--- src/rtl/mem_map_pkg.sv ---
// Memory map constants, FSM encoding and region helper
// shared by the memory port arbiter.
package mem_map_pkg;

    localparam logic [63:0] MAP_ROM_BASE = 64'h0000;
    localparam logic [63:0] MAP_ROM_SIZE = 64'h1000;
    localparam logic [63:0] MAP_RAM_BASE = 64'h1000;
    localparam logic [63:0] MAP_RAM_SIZE = 64'h2000;

    localparam int BRAM_DEPTH = 3072;
    localparam int BRAM_AW    = 12;

    typedef enum logic [1:0] {
        IDLE  = 2'd0,
        GRANT = 2'd1,
        RESP  = 2'd2
    } state_t;

    // Subtraction only happens once addr >= base, so it cannot wrap.
    function automatic logic in_region(
        input logic [63:0] addr,
        input logic [63:0] base,
        input logic [63:0] size
    );
        return (addr >= base) && ((addr - base) < size);
    endfunction

endpackage

--- src/rtl/rr_arbiter2.sv ---
// Two-way round-robin pick: on a conflict the port
// not granted last wins.
module rr_arbiter2 (
    input  logic [1:0] req,
    input  logic       last,
    output logic       winner
);

    always_comb begin
        winner = (req == 2'b11) ? ~last : req[1];
    end

endmodule

--- src/rtl/mem_port_arbiter.sv ---
// Two-port (fetch/data) arbiter onto a single BRAM port
// with region checking and a 3-state access FSM.
module mem_port_arbiter
    import mem_map_pkg::*;
#(
    parameter logic [63:0] ROM_BASE = MAP_ROM_BASE,
    parameter logic [63:0] ROM_SIZE = MAP_ROM_SIZE,
    parameter logic [63:0] RAM_BASE = MAP_RAM_BASE,
    parameter logic [63:0] RAM_SIZE = MAP_RAM_SIZE
) (
    input  logic               clk,
    input  logic               reset,
    input  logic               p0_req,
    input  logic [63:0]        p0_addr,
    input  logic               p0_we,
    input  logic [31:0]        p0_wdata,
    output logic               p0_gnt,
    output logic               p0_rvalid,
    output logic [31:0]        p0_rdata,
    output logic               p0_err,
    input  logic               p1_req,
    input  logic [63:0]        p1_addr,
    input  logic               p1_we,
    input  logic [31:0]        p1_wdata,
    output logic               p1_gnt,
    output logic               p1_rvalid,
    output logic [31:0]        p1_rdata,
    output logic               p1_err,
    output logic               mem_en,
    output logic               mem_we,
    output logic [BRAM_AW-1:0] mem_addr,
    output logic [31:0]        mem_wdata,
    input  logic [31:0]        mem_rdata
);

    state_t state, state_nx;

    logic               last;
    logic               win;
    logic [BRAM_AW-1:0] addr_q;
    logic               we_q;
    logic [31:0]        wdata_q;
    logic               err_q;

    logic        arb;
    logic        pick;
    logic [63:0] pick_addr;
    logic        pick_we;
    logic [31:0] pick_wdata;
    logic        pick_err;
    logic [31:0] rd;

    rr_arbiter2 u_rr (
        .req    ({p1_req, p0_req}),
        .last   (last),
        .winner (pick)
    );

    always_comb begin
        arb        = (state != GRANT) && (p0_req || p1_req);
        pick_addr  = pick ? p1_addr  : p0_addr;
        pick_we    = pick ? p1_we    : p0_we;
        pick_wdata = pick ? p1_wdata : p0_wdata;
        if (pick_we)
            pick_err = !in_region(pick_addr, RAM_BASE, RAM_SIZE);
        else
            pick_err = !(in_region(pick_addr, ROM_BASE, ROM_SIZE) ||
                         in_region(pick_addr, RAM_BASE, RAM_SIZE));
    end

    always_ff @(posedge clk or posedge reset) begin
        if (reset)
            state <= IDLE;
        else
            state <= state_nx;
    end

    // last resets to 1 so port 0 wins the first conflict
    always_ff @(posedge clk or posedge reset) begin
        if (reset) begin
            last    <= 1'b1;
            win     <= 1'b0;
            addr_q  <= '0;
            we_q    <= 1'b0;
            wdata_q <= '0;
            err_q   <= 1'b0;
        end else if (arb) begin
            last    <= pick;
            win     <= pick;
            addr_q  <= pick_addr[BRAM_AW+1:2];
            we_q    <= pick_we;
            wdata_q <= pick_wdata;
            err_q   <= pick_err;
        end
    end

    always_comb begin
        state_nx  = IDLE;
        p0_gnt    = 1'b0;
        p1_gnt    = 1'b0;
        p0_rvalid = 1'b0;
        p1_rvalid = 1'b0;
        mem_en    = 1'b0;
        unique case (state)
            IDLE: begin
                state_nx = arb ? GRANT : IDLE;
            end
            GRANT: begin
                p0_gnt   = !win;
                p1_gnt   = win;
                mem_en   = !err_q;
                state_nx = RESP;
            end
            RESP: begin
                p0_rvalid = !win;
                p1_rvalid = win;
                state_nx  = arb ? GRANT : IDLE;
            end
            default: state_nx = IDLE;
        endcase
    end

    always_comb begin
        rd        = (!err_q && !we_q) ? mem_rdata : 32'h0;
        mem_we    = mem_en && we_q;
        mem_addr  = addr_q;
        mem_wdata = wdata_q;
        p0_rdata  = p0_rvalid ? rd : 32'h0;
        p1_rdata  = p1_rvalid ? rd : 32'h0;
        p0_err    = p0_rvalid && err_q;
        p1_err    = p1_rvalid && err_q;
    end

endmodule

--- config.mk ---
export PLATFORM = ihp-sg13g2
export DESIGN_NAME = mem_port_arbiter
export DESIGN_NICKNAME = d
export VERILOG_FILES = /design/src/rtl/mem_map_pkg.sv /design/src/rtl/rr_arbiter2.sv /design/src/rtl/mem_port_arbiter.sv
export SDC_FILE = /design/constraint.sdc
export NUM_CORES = 1
export LEC_CHECK = 0
export BUFFER_PORTS_ARGS = -buffer_cell sg13g2_buf_2
export CAP_MARGIN = 20
export CORE_UTILIZATION = 41
export DETAILED_ROUTE_END_ITERATION = 8
export PLACE_DENSITY = 0.88
export SLEW_MARGIN = 20
export SYNTH_ARGS = -nofsm -noshare
export SYNTH_HDL_FRONTEND = slang
export SYNTH_SLANG_ARGS = --single-unit
export TNS_END_PERCENT = 30
--- constraint.sdc ---
create_clock -name clk -period 2.3 [get_ports clk]
set_input_delay 0 -clock clk [delete_from_list [all_inputs] [get_ports clk]]
set_output_delay 0 -clock clk [all_outputs]
set_load 0.005 [all_outputs]
==> summary.txt, run 1 <==
Critical path
  • CP Class: register to register
  • Worst Setup End Kind: register
  • Crit path required time: 2.41 ns
  • Crit path max fanout: 8
  • Crit path launch type: register
  • Worst EP arrival: about 2.2 ns

Power
  • Clk pwr share: 0.132
  • Max VDD drop: 3.46 mV
  • Lkg Pwr: 259 nW
  • Final Power: 0.00262 W
  • Net Switching: 0.000628 W
  • Seq pwr share: 0.573
  • Comb pwr share: 0.295
  • Internal power: between 0.0015 and 0.002 W
  • Switching share of power: 0.240
  • PD cells: about 260 nW/um^2

STA
  • Final worst path period share: 0.919
  • Max-fanout violation count: 0
  • Slew @ Worst Pin: 0.276 ns
  • Count of pins over their slew limit: 0
  • Max Clk Rate: 0.473 GHz
  • Clk_skew: 0.00763 ns
  • Final Critical Period: about 2.1 ns
  • Setup_tns: 0 ns
  • Final hold vios: 0
  • Final setup violation count: 0
  • RSZ-0062 raised after global routing: false
  • Slew HR: 0.890

Final layout
  • Share of cells above drive strength 1: 0.428
  • Sequential cell area: 2450 sq um
  • Area of the multi-input gates: 2570 sq um
  • Layout area overhead: 84.5%
  • Nets: 1055
  • Fill cells: around 500
  • Ant diodes: 0

Clocking
  • Root Buffer: buf_4
  • # H-tree levels: 3
  • Hold_buf cts: 81
  • Cts bufs inserted: 9
  • Post-CTS Setup Repair Bufs: 0
  • Clock latency on the worst-skew pair: 0.23 ns
  • Clock Sinks: 50
  • Resized cells post-CTS: 0
  • CTS tree: done
  • Clock-pin slew on the worst setup and hold paths: 0.05 ns
  • Max Root-Sink Buffers: 2

Synth
  • Synth top area cells: dfrbpq_1 (46%), nand2_1 (16%), nor2_1 (9.9%)
  • Seq/Total Area, Yosys: 0.456
  • Synthesized net count: 608
  • Syn Area/Cell: about 14 sq um
  • Yosys warnings: 1
  • Area leader, netlist: dfrbpq_1
  • Synthesized area: 5370 sq um
  • #FFs+latches synth: 50
  • Post-synthesis cell count: 378
  • Post-synth top area share: 0.456
  • Post-synth cell types: 24

Routing
  • Routed WL: 27700 um
  • Post-route ant nets: 0
  • Wirelength per Cell: 33.5 um
  • DR vias: 4945
  • DRC: 0
  • DR pass1 iterations: 4
  • Starting DRT DRC Count: between 500 and 600
  • Via/cell ratio: 5.97

Job
  • Max Cap Viol: 0

Global route
  • Initial antenna violation count: 0
  • GRT Util Overall: 0.162
  • Total grt overflow: 0
  • Largest net degree at the start of global routing: 9
  • Vias in the first global route: 4803
  • First-pass GRT wire length: 38900 um

Die
  • Row Count: 29
  • Total core area: between 10000 and 15000 sq um
  • Die H: 149 um
  • Die Wd: 149 um
  • Starting density of the core: 0.431
  • IO Count: 346
  • Die area: between 20000 and 25000 sq um
  • Tap Cells: 0

Place
  • PortBufs: between 300 and 400
  • Placer Congestion: slightly above 0.6
  • Placed wire-length estimate: 19300 um

Run status
  • Status: complete, no violations

Hold path
  • Min-delay worst type: primary input to register
## kinds of logic (layout without fill, tap and decap cells)
family / after synthesis / after routing / synth area share
AND/OR/NAND/NOR: 243 / 243 / 0.358
flip-flops: 50 / 50 / 0.456
AO/OA/AOI/OAI: 49 / 49 / 0.0997
buffers and inverters: 30 / 481 / 0.0659
multiplexers: 6 / 6 / 0.0203
## cells in the mapped netlist
| cell | number |
|---|---|
| buf_8 | 8 |
| a221oi_1 | 1 |
| nand2b_2 | 1 |
| nand2_1 | 118 |
| nor3_1 | 6 |
| buf_1 | 13 |
| o21ai_1 | 2 |
| nor4_1 | 20 |
| inv_1 | 4 |
| nand4_1 | 6 |
| nand2b_1 | 4 |
| or2_1 | 1 |
| and4_1 | 2 |
| buf_4 | 1 |
| buf_2 | 3 |
| nor2_1 | 73 |
| inv_2 | 1 |
| a22oi_1 | 44 |
| mux2_1 | 6 |
| nor2_2 | 2 |
| and2_1 | 9 |
| dfrbpq_1 | 50 |
| nor2b_1 | 1 |
| a21o_1 | 2 |
## worst paths after layout
path | start | endpoint | slack, ns | cells after the start
max in group asynchronous | reset | win | 1.45 | 5
min reg2reg | mem_wdata[24] | mem_wdata[24] | 0.29 | 2
min in group asynchronous | reset | mem_addr[4] | 0.16 | 2
max | state[1] | mem_addr[6] | 0.19 | 10
max reg2reg | state[1] | mem_addr[6] | 0.19 | 10
min | p1_addr[6] | mem_addr[4] | 0.01 | 3
## final cells by class
type,count,share of cell area
multi-input combinational,298,0.259
timing repair buffer,461,0.474
clock buffer,9,0.0132
clock inverter,6,0.00329
sequential,50,0.247
inverter,5,0.00293
## power by group through the flow
stage          Combinational, W  Clock (W)  Sequential (W)
2_1_floorplan          0.000237          0         0.00149
3_3_place_gp           0.000544          0         0.00148
3_5_place_dp           0.000563          0         0.00149
4_1_cts                0.000704   0.000344         0.00148
5_1_grt                0.000823   0.000379         0.00151
6_report               0.000773   0.000345         0.00150
## registers in the layout, indices dropped and copies added, names as in the netlist
name,cells
mem_wdata,32
state,2
mem_addr,12
win,1
last,1
err_q,1
we_q,1
## routing by layer
layer   track usage  vias to the layer above  wire length [um]
Metal1            -                     2221                 -
Metal2        0.413                     2329             13500
Metal3        0.230                      385             11400
Metal4       0.0252                       10              2820
Metal5      0.00114                        -                81
## metrics by stage
stage,worst slack [ns],utilization,cells,cell area (sq um),hold WS (ns)
2_1_floorplan,1.22,-,378,5370,0.0659
6_report,0.186,0.795,829,9910,0.0103
5_1_grt,0.0545,0.795,829,9910,0.00513
3_5_place_dp,0.770,0.676,733,8430,0.193
4_1_cts,0.402,0.795,829,9910,0.000766
3_3_place_gp,0.863,0.676,733,8430,0.192
## worst max-delay path, cell delays in order (launching register included)
cell and delay [ns]:
dfrbpq_1 0.19, nand2b_2 0.10, inv_2 0.04, or2_1 0.22, nor2_2 0.22, buf_1 0.23
buf_1 0.19, buf_1 0.19, a22oi_1 0.11, dlygate4sd3_1 0.43, nand2_1 0.07
## cell usage in the layout (no fill, tap or decap)
master,count
nor3_1,6
o21ai_1,2
buf_2,342
inv_1,10
nor4_1,20
dlygate4sd3_1,81
mux2_1,6
buf_4,9
buf_1,38
nand2_1,118
a21o_1,2
or2_1,1
and4_1,2
nand4_1,6
a221oi_1,1
nand2b_2,1
dfrbpq_1,50
inv_2,1
a22oi_1,44
nor2_2,2
nand2b_1,4
nor2b_1,1
nor2_1,73
and2_1,9
No activity file was read; power rests on OpenSTA's default activity.
==> run 2, diff against run 1 <==
==> constraint.sdc (replaced) <==
create_clock -name clk -period 2.3 [get_ports clk]
set_input_delay 0.46 -clock clk [delete_from_list [all_inputs] [get_ports clk]]
set_output_delay 0.46 -clock clk [all_outputs]
set_load 0.005 [all_outputs]
==> run 2 against run 1 <==
Utilization decreased by 10 points. Clock skew decreased by 0.0060 ns. Power decreased by 9.1%. Clock-buffer cell count unchanged. First-iteration DRC count decreased by 54%. Clock power decreased by 3%. Maximum frequency increased by 19%. Combinational power decreased by 27%. Register-to-register slack improved by 0.75 ns. Via count decreased by 19%. Critical path type is now register to primary output. Critical endpoint is now p1_rdata[12]. Highest routed layer is now Metal4.
==> summary.txt, run 2 (synthesis results as in run 1) <==
Run status
  • Status: complete, no violations

Place
  • PortBufs: 341 (unchanged)
  • Pre-CTS WS: 0.627 ns (-0.143 ns)
  • Placed wire-length estimate: 19500 um (+0.92%)
  • Placer Congestion: 0.610 (about the same)

Routing
  • Routed WL: 21600 um (-22%)
  • Post-route ant nets: 0 (unchanged)
  • Wirelength per Cell: 28.8 um (-14%)
  • DRC: 0 (unchanged)
  • DR pass1 iterations: 4 (unchanged)
  • Starting DRT DRC Count: 236 (-54%)
  • DR vias: 3989 (-19%)
  • Via/cell ratio: 5.32 (-11%)

STA
  • Max Clk Rate: 0.561 GHz (+19%)
  • Final setup violation count: 0 (unchanged)
  • Slew @ Worst Pin: 0.226 ns (-0.0498 ns)
  • Final Critical Period: 1.78 ns (-0.331 ns)
  • Count of pins over their slew limit: 0 (unchanged)
  • Max-fanout violation count: 0 (unchanged)
  • Fin worst setup slack: 0.518 ns (+0.331 ns)
  • RSZ-0062 raised after global routing: false
  • Slew HR: 0.910 (+0.0199)
  • Final hold vios: 0 (unchanged)
  • Setup_tns: 0 ns (unchanged)
  • Final worst path period share: 0.775 (-0.144)
  • Clk_skew: 0.00165 ns (-0.00598 ns)

Final layout
  • Ant diodes: 0 (unchanged)
  • Commonest non-fill, non-tap cell in the layout: buf_2
  • Layout area overhead: 60.1%
  • Final Util: 0.690 (-0.105)
  • Share of cells above drive strength 1: 0.473 (+0.0451)
  • Most frequent cells in the layout: buf_2 (342), nand2_1 (118), nor2_1 (73), dfrbpq_1 (50), a22oi_1 (44)
  • Nets: 976 (-7.5%)
  • Max reg flops: 32 (unchanged)

Global route
  • First-pass GRT wire length: 30200 um (-22%)
  • Initial antenna violation count: 0 (unchanged)
  • Largest net degree at the start of global routing: 9 (unchanged)
  • GRT Util Overall: 0.124 (-0.0378)
  • Vias in the first global route: 4096 (-15%)
  • Total grt overflow: 0 (unchanged)

Critical path
  • Crit path launch type: register
  • Worst EP arrival: 1.32 ns (-0.91 ns)
  • CP Class: register to primary output
  • Crit path max-delay cell type: buf_1
  • Worst Setup End Kind: primary output
  • Crit path required time: 1.84 ns (-0.57 ns)
  • Largest delay share family, worst path: buffers and inverters
  • Crit path max fanout: 8 (unchanged)
  • Max incr delay on CP: 0.21 ns (-0.22 ns)
  • CP Buf/Inv Count: 3 (-2)
  • Cells along the critical path: nor2_1 > buf_1 > buf_1 > nand2_1 > nor2_1 > buf_2

Clocking
  • # H-tree levels: 3 (unchanged)
  • Resized cells post-CTS: 0 (unchanged)
  • Cts bufs inserted: 9 (unchanged)
  • Hold_buf cts: 0 (-100%)
  • Clock Sinks: 50 (unchanged)
  • Clock latency on the worst-skew pair: 0.23 ns (about the same)
  • Clock-pin slew on the worst setup and hold paths: 0.05 ns (about the same)
  • Post-CTS Setup Repair Bufs: 0 (unchanged)
  • CTS tree: done
  • Max Root-Sink Buffers: 2 (unchanged)
  • Root Buffer: buf_4

Die
  • Row Count: 29 (unchanged)
  • IO Count: 346 (unchanged)
  • Tap Cells: 0 (unchanged)
  • Die H: 149 um (unchanged)
  • Die area: 22300 sq um (unchanged)
  • Total core area: 12500 sq um (unchanged)
  • Die Wd: 149 um (unchanged)
  • Starting density of the core: 0.431 (unchanged)

Power
  • PD cells: 276 nW/um^2 (+4.8%)
  • Max VDD drop: 7.14 mV (+110%)
  • Lkg Pwr: 296 nW (+14%)

Hold path
  • Min-delay worst type: register to register

Job
  • Max Cap Viol: 0 (unchanged)
[run 2: metrics by stage]
stage                     cells  power, W  hold slack [ns]  cell area, sq um
after detailed placement    735   0.00206            0.273              8440
after floorplan             378   0.00172            0.257              5370
final                       750   0.00238            0.282              8610
after global routing        750   0.00249            0.297              8610
after global placement      735   0.00203            0.268              8440
after CTS                   750   0.00239            0.286              8610
[run 2: final cells by class]
type | count | area, sq um
Clock buffer | 9 | 131
Clock inverter | 6 | 32.7
Fill cell | 660 | 3860
Inverter | 5 | 29.0
Timing Repair Buffer | 382 | 3390
Sequential cell | 50 | 2450
Multi-Input combinational cell | 298 | 2570
[run 2: tightest hold or removal path: stages, from the launching register on]
cell      delay, ns
dfrbpq_1       0.18
nand2_1        0.03
nand2_1        0.04
[run 2: path summary, 6_finish.rpt]
check,startpoint,end,slack (ns),cells after the start
worst max-delay path,we_q,p1_rdata[12],0.52,6
worst min-delay path,mem_wdata[23],mem_wdata[23],0.28,2
worst max register to register,last,mem_wdata[19],0.94,7
worst min register to register,mem_wdata[23],mem_wdata[23],0.28,2
max in group asynchronous,reset,mem_wdata[19],1.18,4
min in group asynchronous,reset,mem_wdata[2],0.58,2
[run 2: where the power goes]
group          internal, W  switching (W)
registers          0.00141      0.0000670
clock network     0.000152       0.000184
logic             0.000290       0.000272
total              0.00186       0.000522
[run 2: routing by layer]
metal	routed length [um]	share of wire	up-vias	GRT usage
Metal2	11200	0.52	1825	0.302
Metal5	0	0	-	0
Metal3	9910	0.46	98	0.202
Metal4	552	0.026	0	0.00124
Metal1	-	-	2066	-
==> run 3, diff against run 2 <==
Settings changed: CORE_UTILIZATION 41 to 34, PLACE_DENSITY 0.88 to 0.78.
Clock period 2.3 ns to 1.6 ns, I/O delays scaled along.
==> run 3 against run 2 <==
Flip-flop and latch count stayed put. Die area is 16% higher. Clock skew is 0.0045 ns higher. Non-clock buffer count is 6 higher. Final area is 1.4% higher. Hold slack worse by 0.0084 ns. Critical endpoint is now p0_rdata[16]. Largest cell class unchanged.
==> summary.txt, run 3 (synthesis results as in run 1) <==
Routing
  • Starting DRT DRC Count: 207 (-12%)
  • DR vias: 4056 (+1.7%)
  • Wirelength per Cell: 29.0 um (+0.52%)
  • Post-route Metal2 wirelength: 11700 um (+4.5%)
  • Via/cell ratio: 5.37 (+0.87%)
  • Post-route ant nets: 0 (unchanged)
  • DRC: 0 (unchanged)
  • DR WL Metal3: 9590 um (-3.2%)
  • Routed WL: 21900 um (+1.3%)
  • DR WL Metal4: 595 um (+7.8%)
  • DR pass1 iterations: 4 (unchanged)

STA
  • Slew @ Worst Pin: 0.237 ns (+0.0104 ns)
  • Clk_skew: 0.00615 ns (+0.00450 ns)
  • Final hold slack: 0.274 ns (-0.00842 ns)
  • Final Critical Period: between 1 and 1.5 ns
  • Count of pins over their slew limit: 0 (unchanged)
  • Slew HR: 0.906 (-0.00415)
  • Final hold vios: 0 (unchanged)
  • Max-fanout violation count: 0 (unchanged)
  • Final worst path period share: 0.923
  • Max Clk Rate: 0.677 GHz
  • Final setup violation count: 0 (unchanged)
  • RSZ-0062 raised after global routing: true
  • Setup_tns: 0 ns (unchanged)

Clocking
  • CTS tree: done
  • Post-CTS Setup Repair Bufs: 0 (unchanged)
  • Clock-pin slew on the worst setup and hold paths: 0.05 ns (about the same)
  • Cts bufs inserted: 9 (unchanged)
  • Root Buffer: buf_4
  • Max Root-Sink Buffers: 2 (unchanged)
  • # H-tree levels: 3 (unchanged)
  • Hold_buf cts: 0 (unchanged)
  • Clock latency on the worst-skew pair: 0.24 ns (about the same)
  • Clock Sinks: 50 (unchanged)

Global route
  • Vias in the first global route: 4070 (-0.63%)
  • Initial antenna violation count: 0 (unchanged)
  • GRT Util Overall: 0.109 (-0.0146)
  • Total grt overflow: 0 (unchanged)
  • Largest net degree at the start of global routing: 9 (unchanged)
  • First-pass GRT wire length: 31200 um (+3.2%)

Final layout
  • Nets: 982 (+0.61%)
  • Layout Cells excl Fill: 756 (+0.80%)
  • Max reg flops: 32 (unchanged)
  • Commonest non-fill, non-tap cell in the layout: buf_2
  • Ant diodes: 0 (unchanged)
  • Most frequent cells in the layout: buf_2 (347), nand2_1 (117), nor2_1 (72), dfrbpq_1 (50), a22oi_1 (44)
  • Layout area overhead: 62.4%
  • Final Util: 0.576 (-0.114)
  • Share of cells above drive strength 1: 0.485 (+0.0121)
  • Fill cells: 879 (+33%)

Critical path
  • Critical register-to-register path startpoint: state[1]
  • Crit path launch type: register
  • Worst Setup End Kind: primary output
  • Crit path required time: 1.28 ns (-0.56 ns)
  • Flop-to-flop setup slack: 0.33 ns (-0.61 ns)
  • Capture point of the worst reg-to-reg path: mem_wdata[25]
  • Crit path max fanout: 8 (unchanged)
  • CP Class: register to primary output
  • Worst reg-to-reg path cell count: 8 (+1)
  • Worst EP arrival: 1.16 ns (-0.16 ns)

Hold path
  • Min-delay worst type: primary input to register
  • Worst hold start: p1_addr[2]
  • Worst hold stages: 3 (+1)
  • Hold endpoint: mem_addr[0]

Power
  • Max VDD drop: 15.0 mV (+110%)
  • Lkg Pwr: 455 nW (+54%)
  • PD cells: 395 nW/um^2 (+43%)
  • Final Power: 0.00344 W (+45%)

Die
  • Row Count: 32 (+10%)
  • Die H: 161 um (+7.5%)
  • Starting density of the core: 0.355 (-0.0763)
  • Die Wd: 161 um (+7.5%)
  • Die area: 25800 sq um (+16%)
  • Total core area: 15200 sq um (+22%)
  • IO Count: 346 (unchanged)
  • Tap Cells: 0 (unchanged)

Place
  • PortBufs: 341 (unchanged)
  • Placed wire-length estimate: 19600 um (+0.68%)
  • Placed Cells: 741 (+0.82%)
  • Placer Congestion: 0.614 (+0.64%)

Run status
  • Status: complete, no violations

Job
  • Max Cap Viol: 0 (unchanged)
run 3: changes by cell type in the layout (fill, tap and decap cells not counted), sizes merged:
cell,previous run,this run
buf,391,397
run 3: per-stage QoR:
step	worst slack (ns)	instance area, sq um
2_1_floorplan	0.198	5370
3_3_place_gp	0.214	8550
3_5_place_dp	0.197	8550
4_1_cts	0.0490	8710
5_1_grt	-0.0141	8730
6_report	0.123	8730
run 3: layout make-up:
cell class                 count  area (sq um)  area share
sequential                    50          2450       0.281
timing repair buffer         388          3500       0.401
clock inverter                 6          32.7     0.00374
inverter                       5          29.0     0.00333
multi-input combinational    298          2580       0.296
clock buffer                   9           131      0.0150
run 3: power breakdown:
group | switching, W | internal, W
combinational | 0.000389 | 0.000443
sequential | 0.0000899 | 0.00203
clock | 0.000271 | 0.000218
total | 0.000750 | 0.00269
run 3: timing repair:
| item | CTS | global route |
|---|---|---|
| endpoints found under the setup margin | 0 | 34 |
| endpoints found under the hold margin | 0 | 0 |
| resized for setup | 0 | 4 |
run 3: routing by layer:
metal,track usage,vias up,share of wire
Metal3,0.168,112,0.44
Metal2,0.279,1869,0.53
Metal4,0.000701,4,0.027
Metal1,-,2071,-
Metal5,0.000954,-,0.0028
run 3: worst max-delay path: stages, from the launching register on:
cell	delay (ns)
dfrbpq_1	0.18
nor2b_1	0.15
nand2b_2	0.13
buf_2	0.14
buf_1	0.14
nor2_1	0.08
buf_2	0.09
run 3: worst max path at each step:
stage                  start      endpoint  cells after the start
CTS                     we_q   p0_rdata[6]                      5
global placement      p1_req   mem_addr[6]                      8
floorplan              reset         err_q                      1
finish              state[1]  p0_rdata[16]                      6
global route        state[1]  p0_rdata[20]                      6
detailed placement    p1_req  mem_wdata[1]                      8
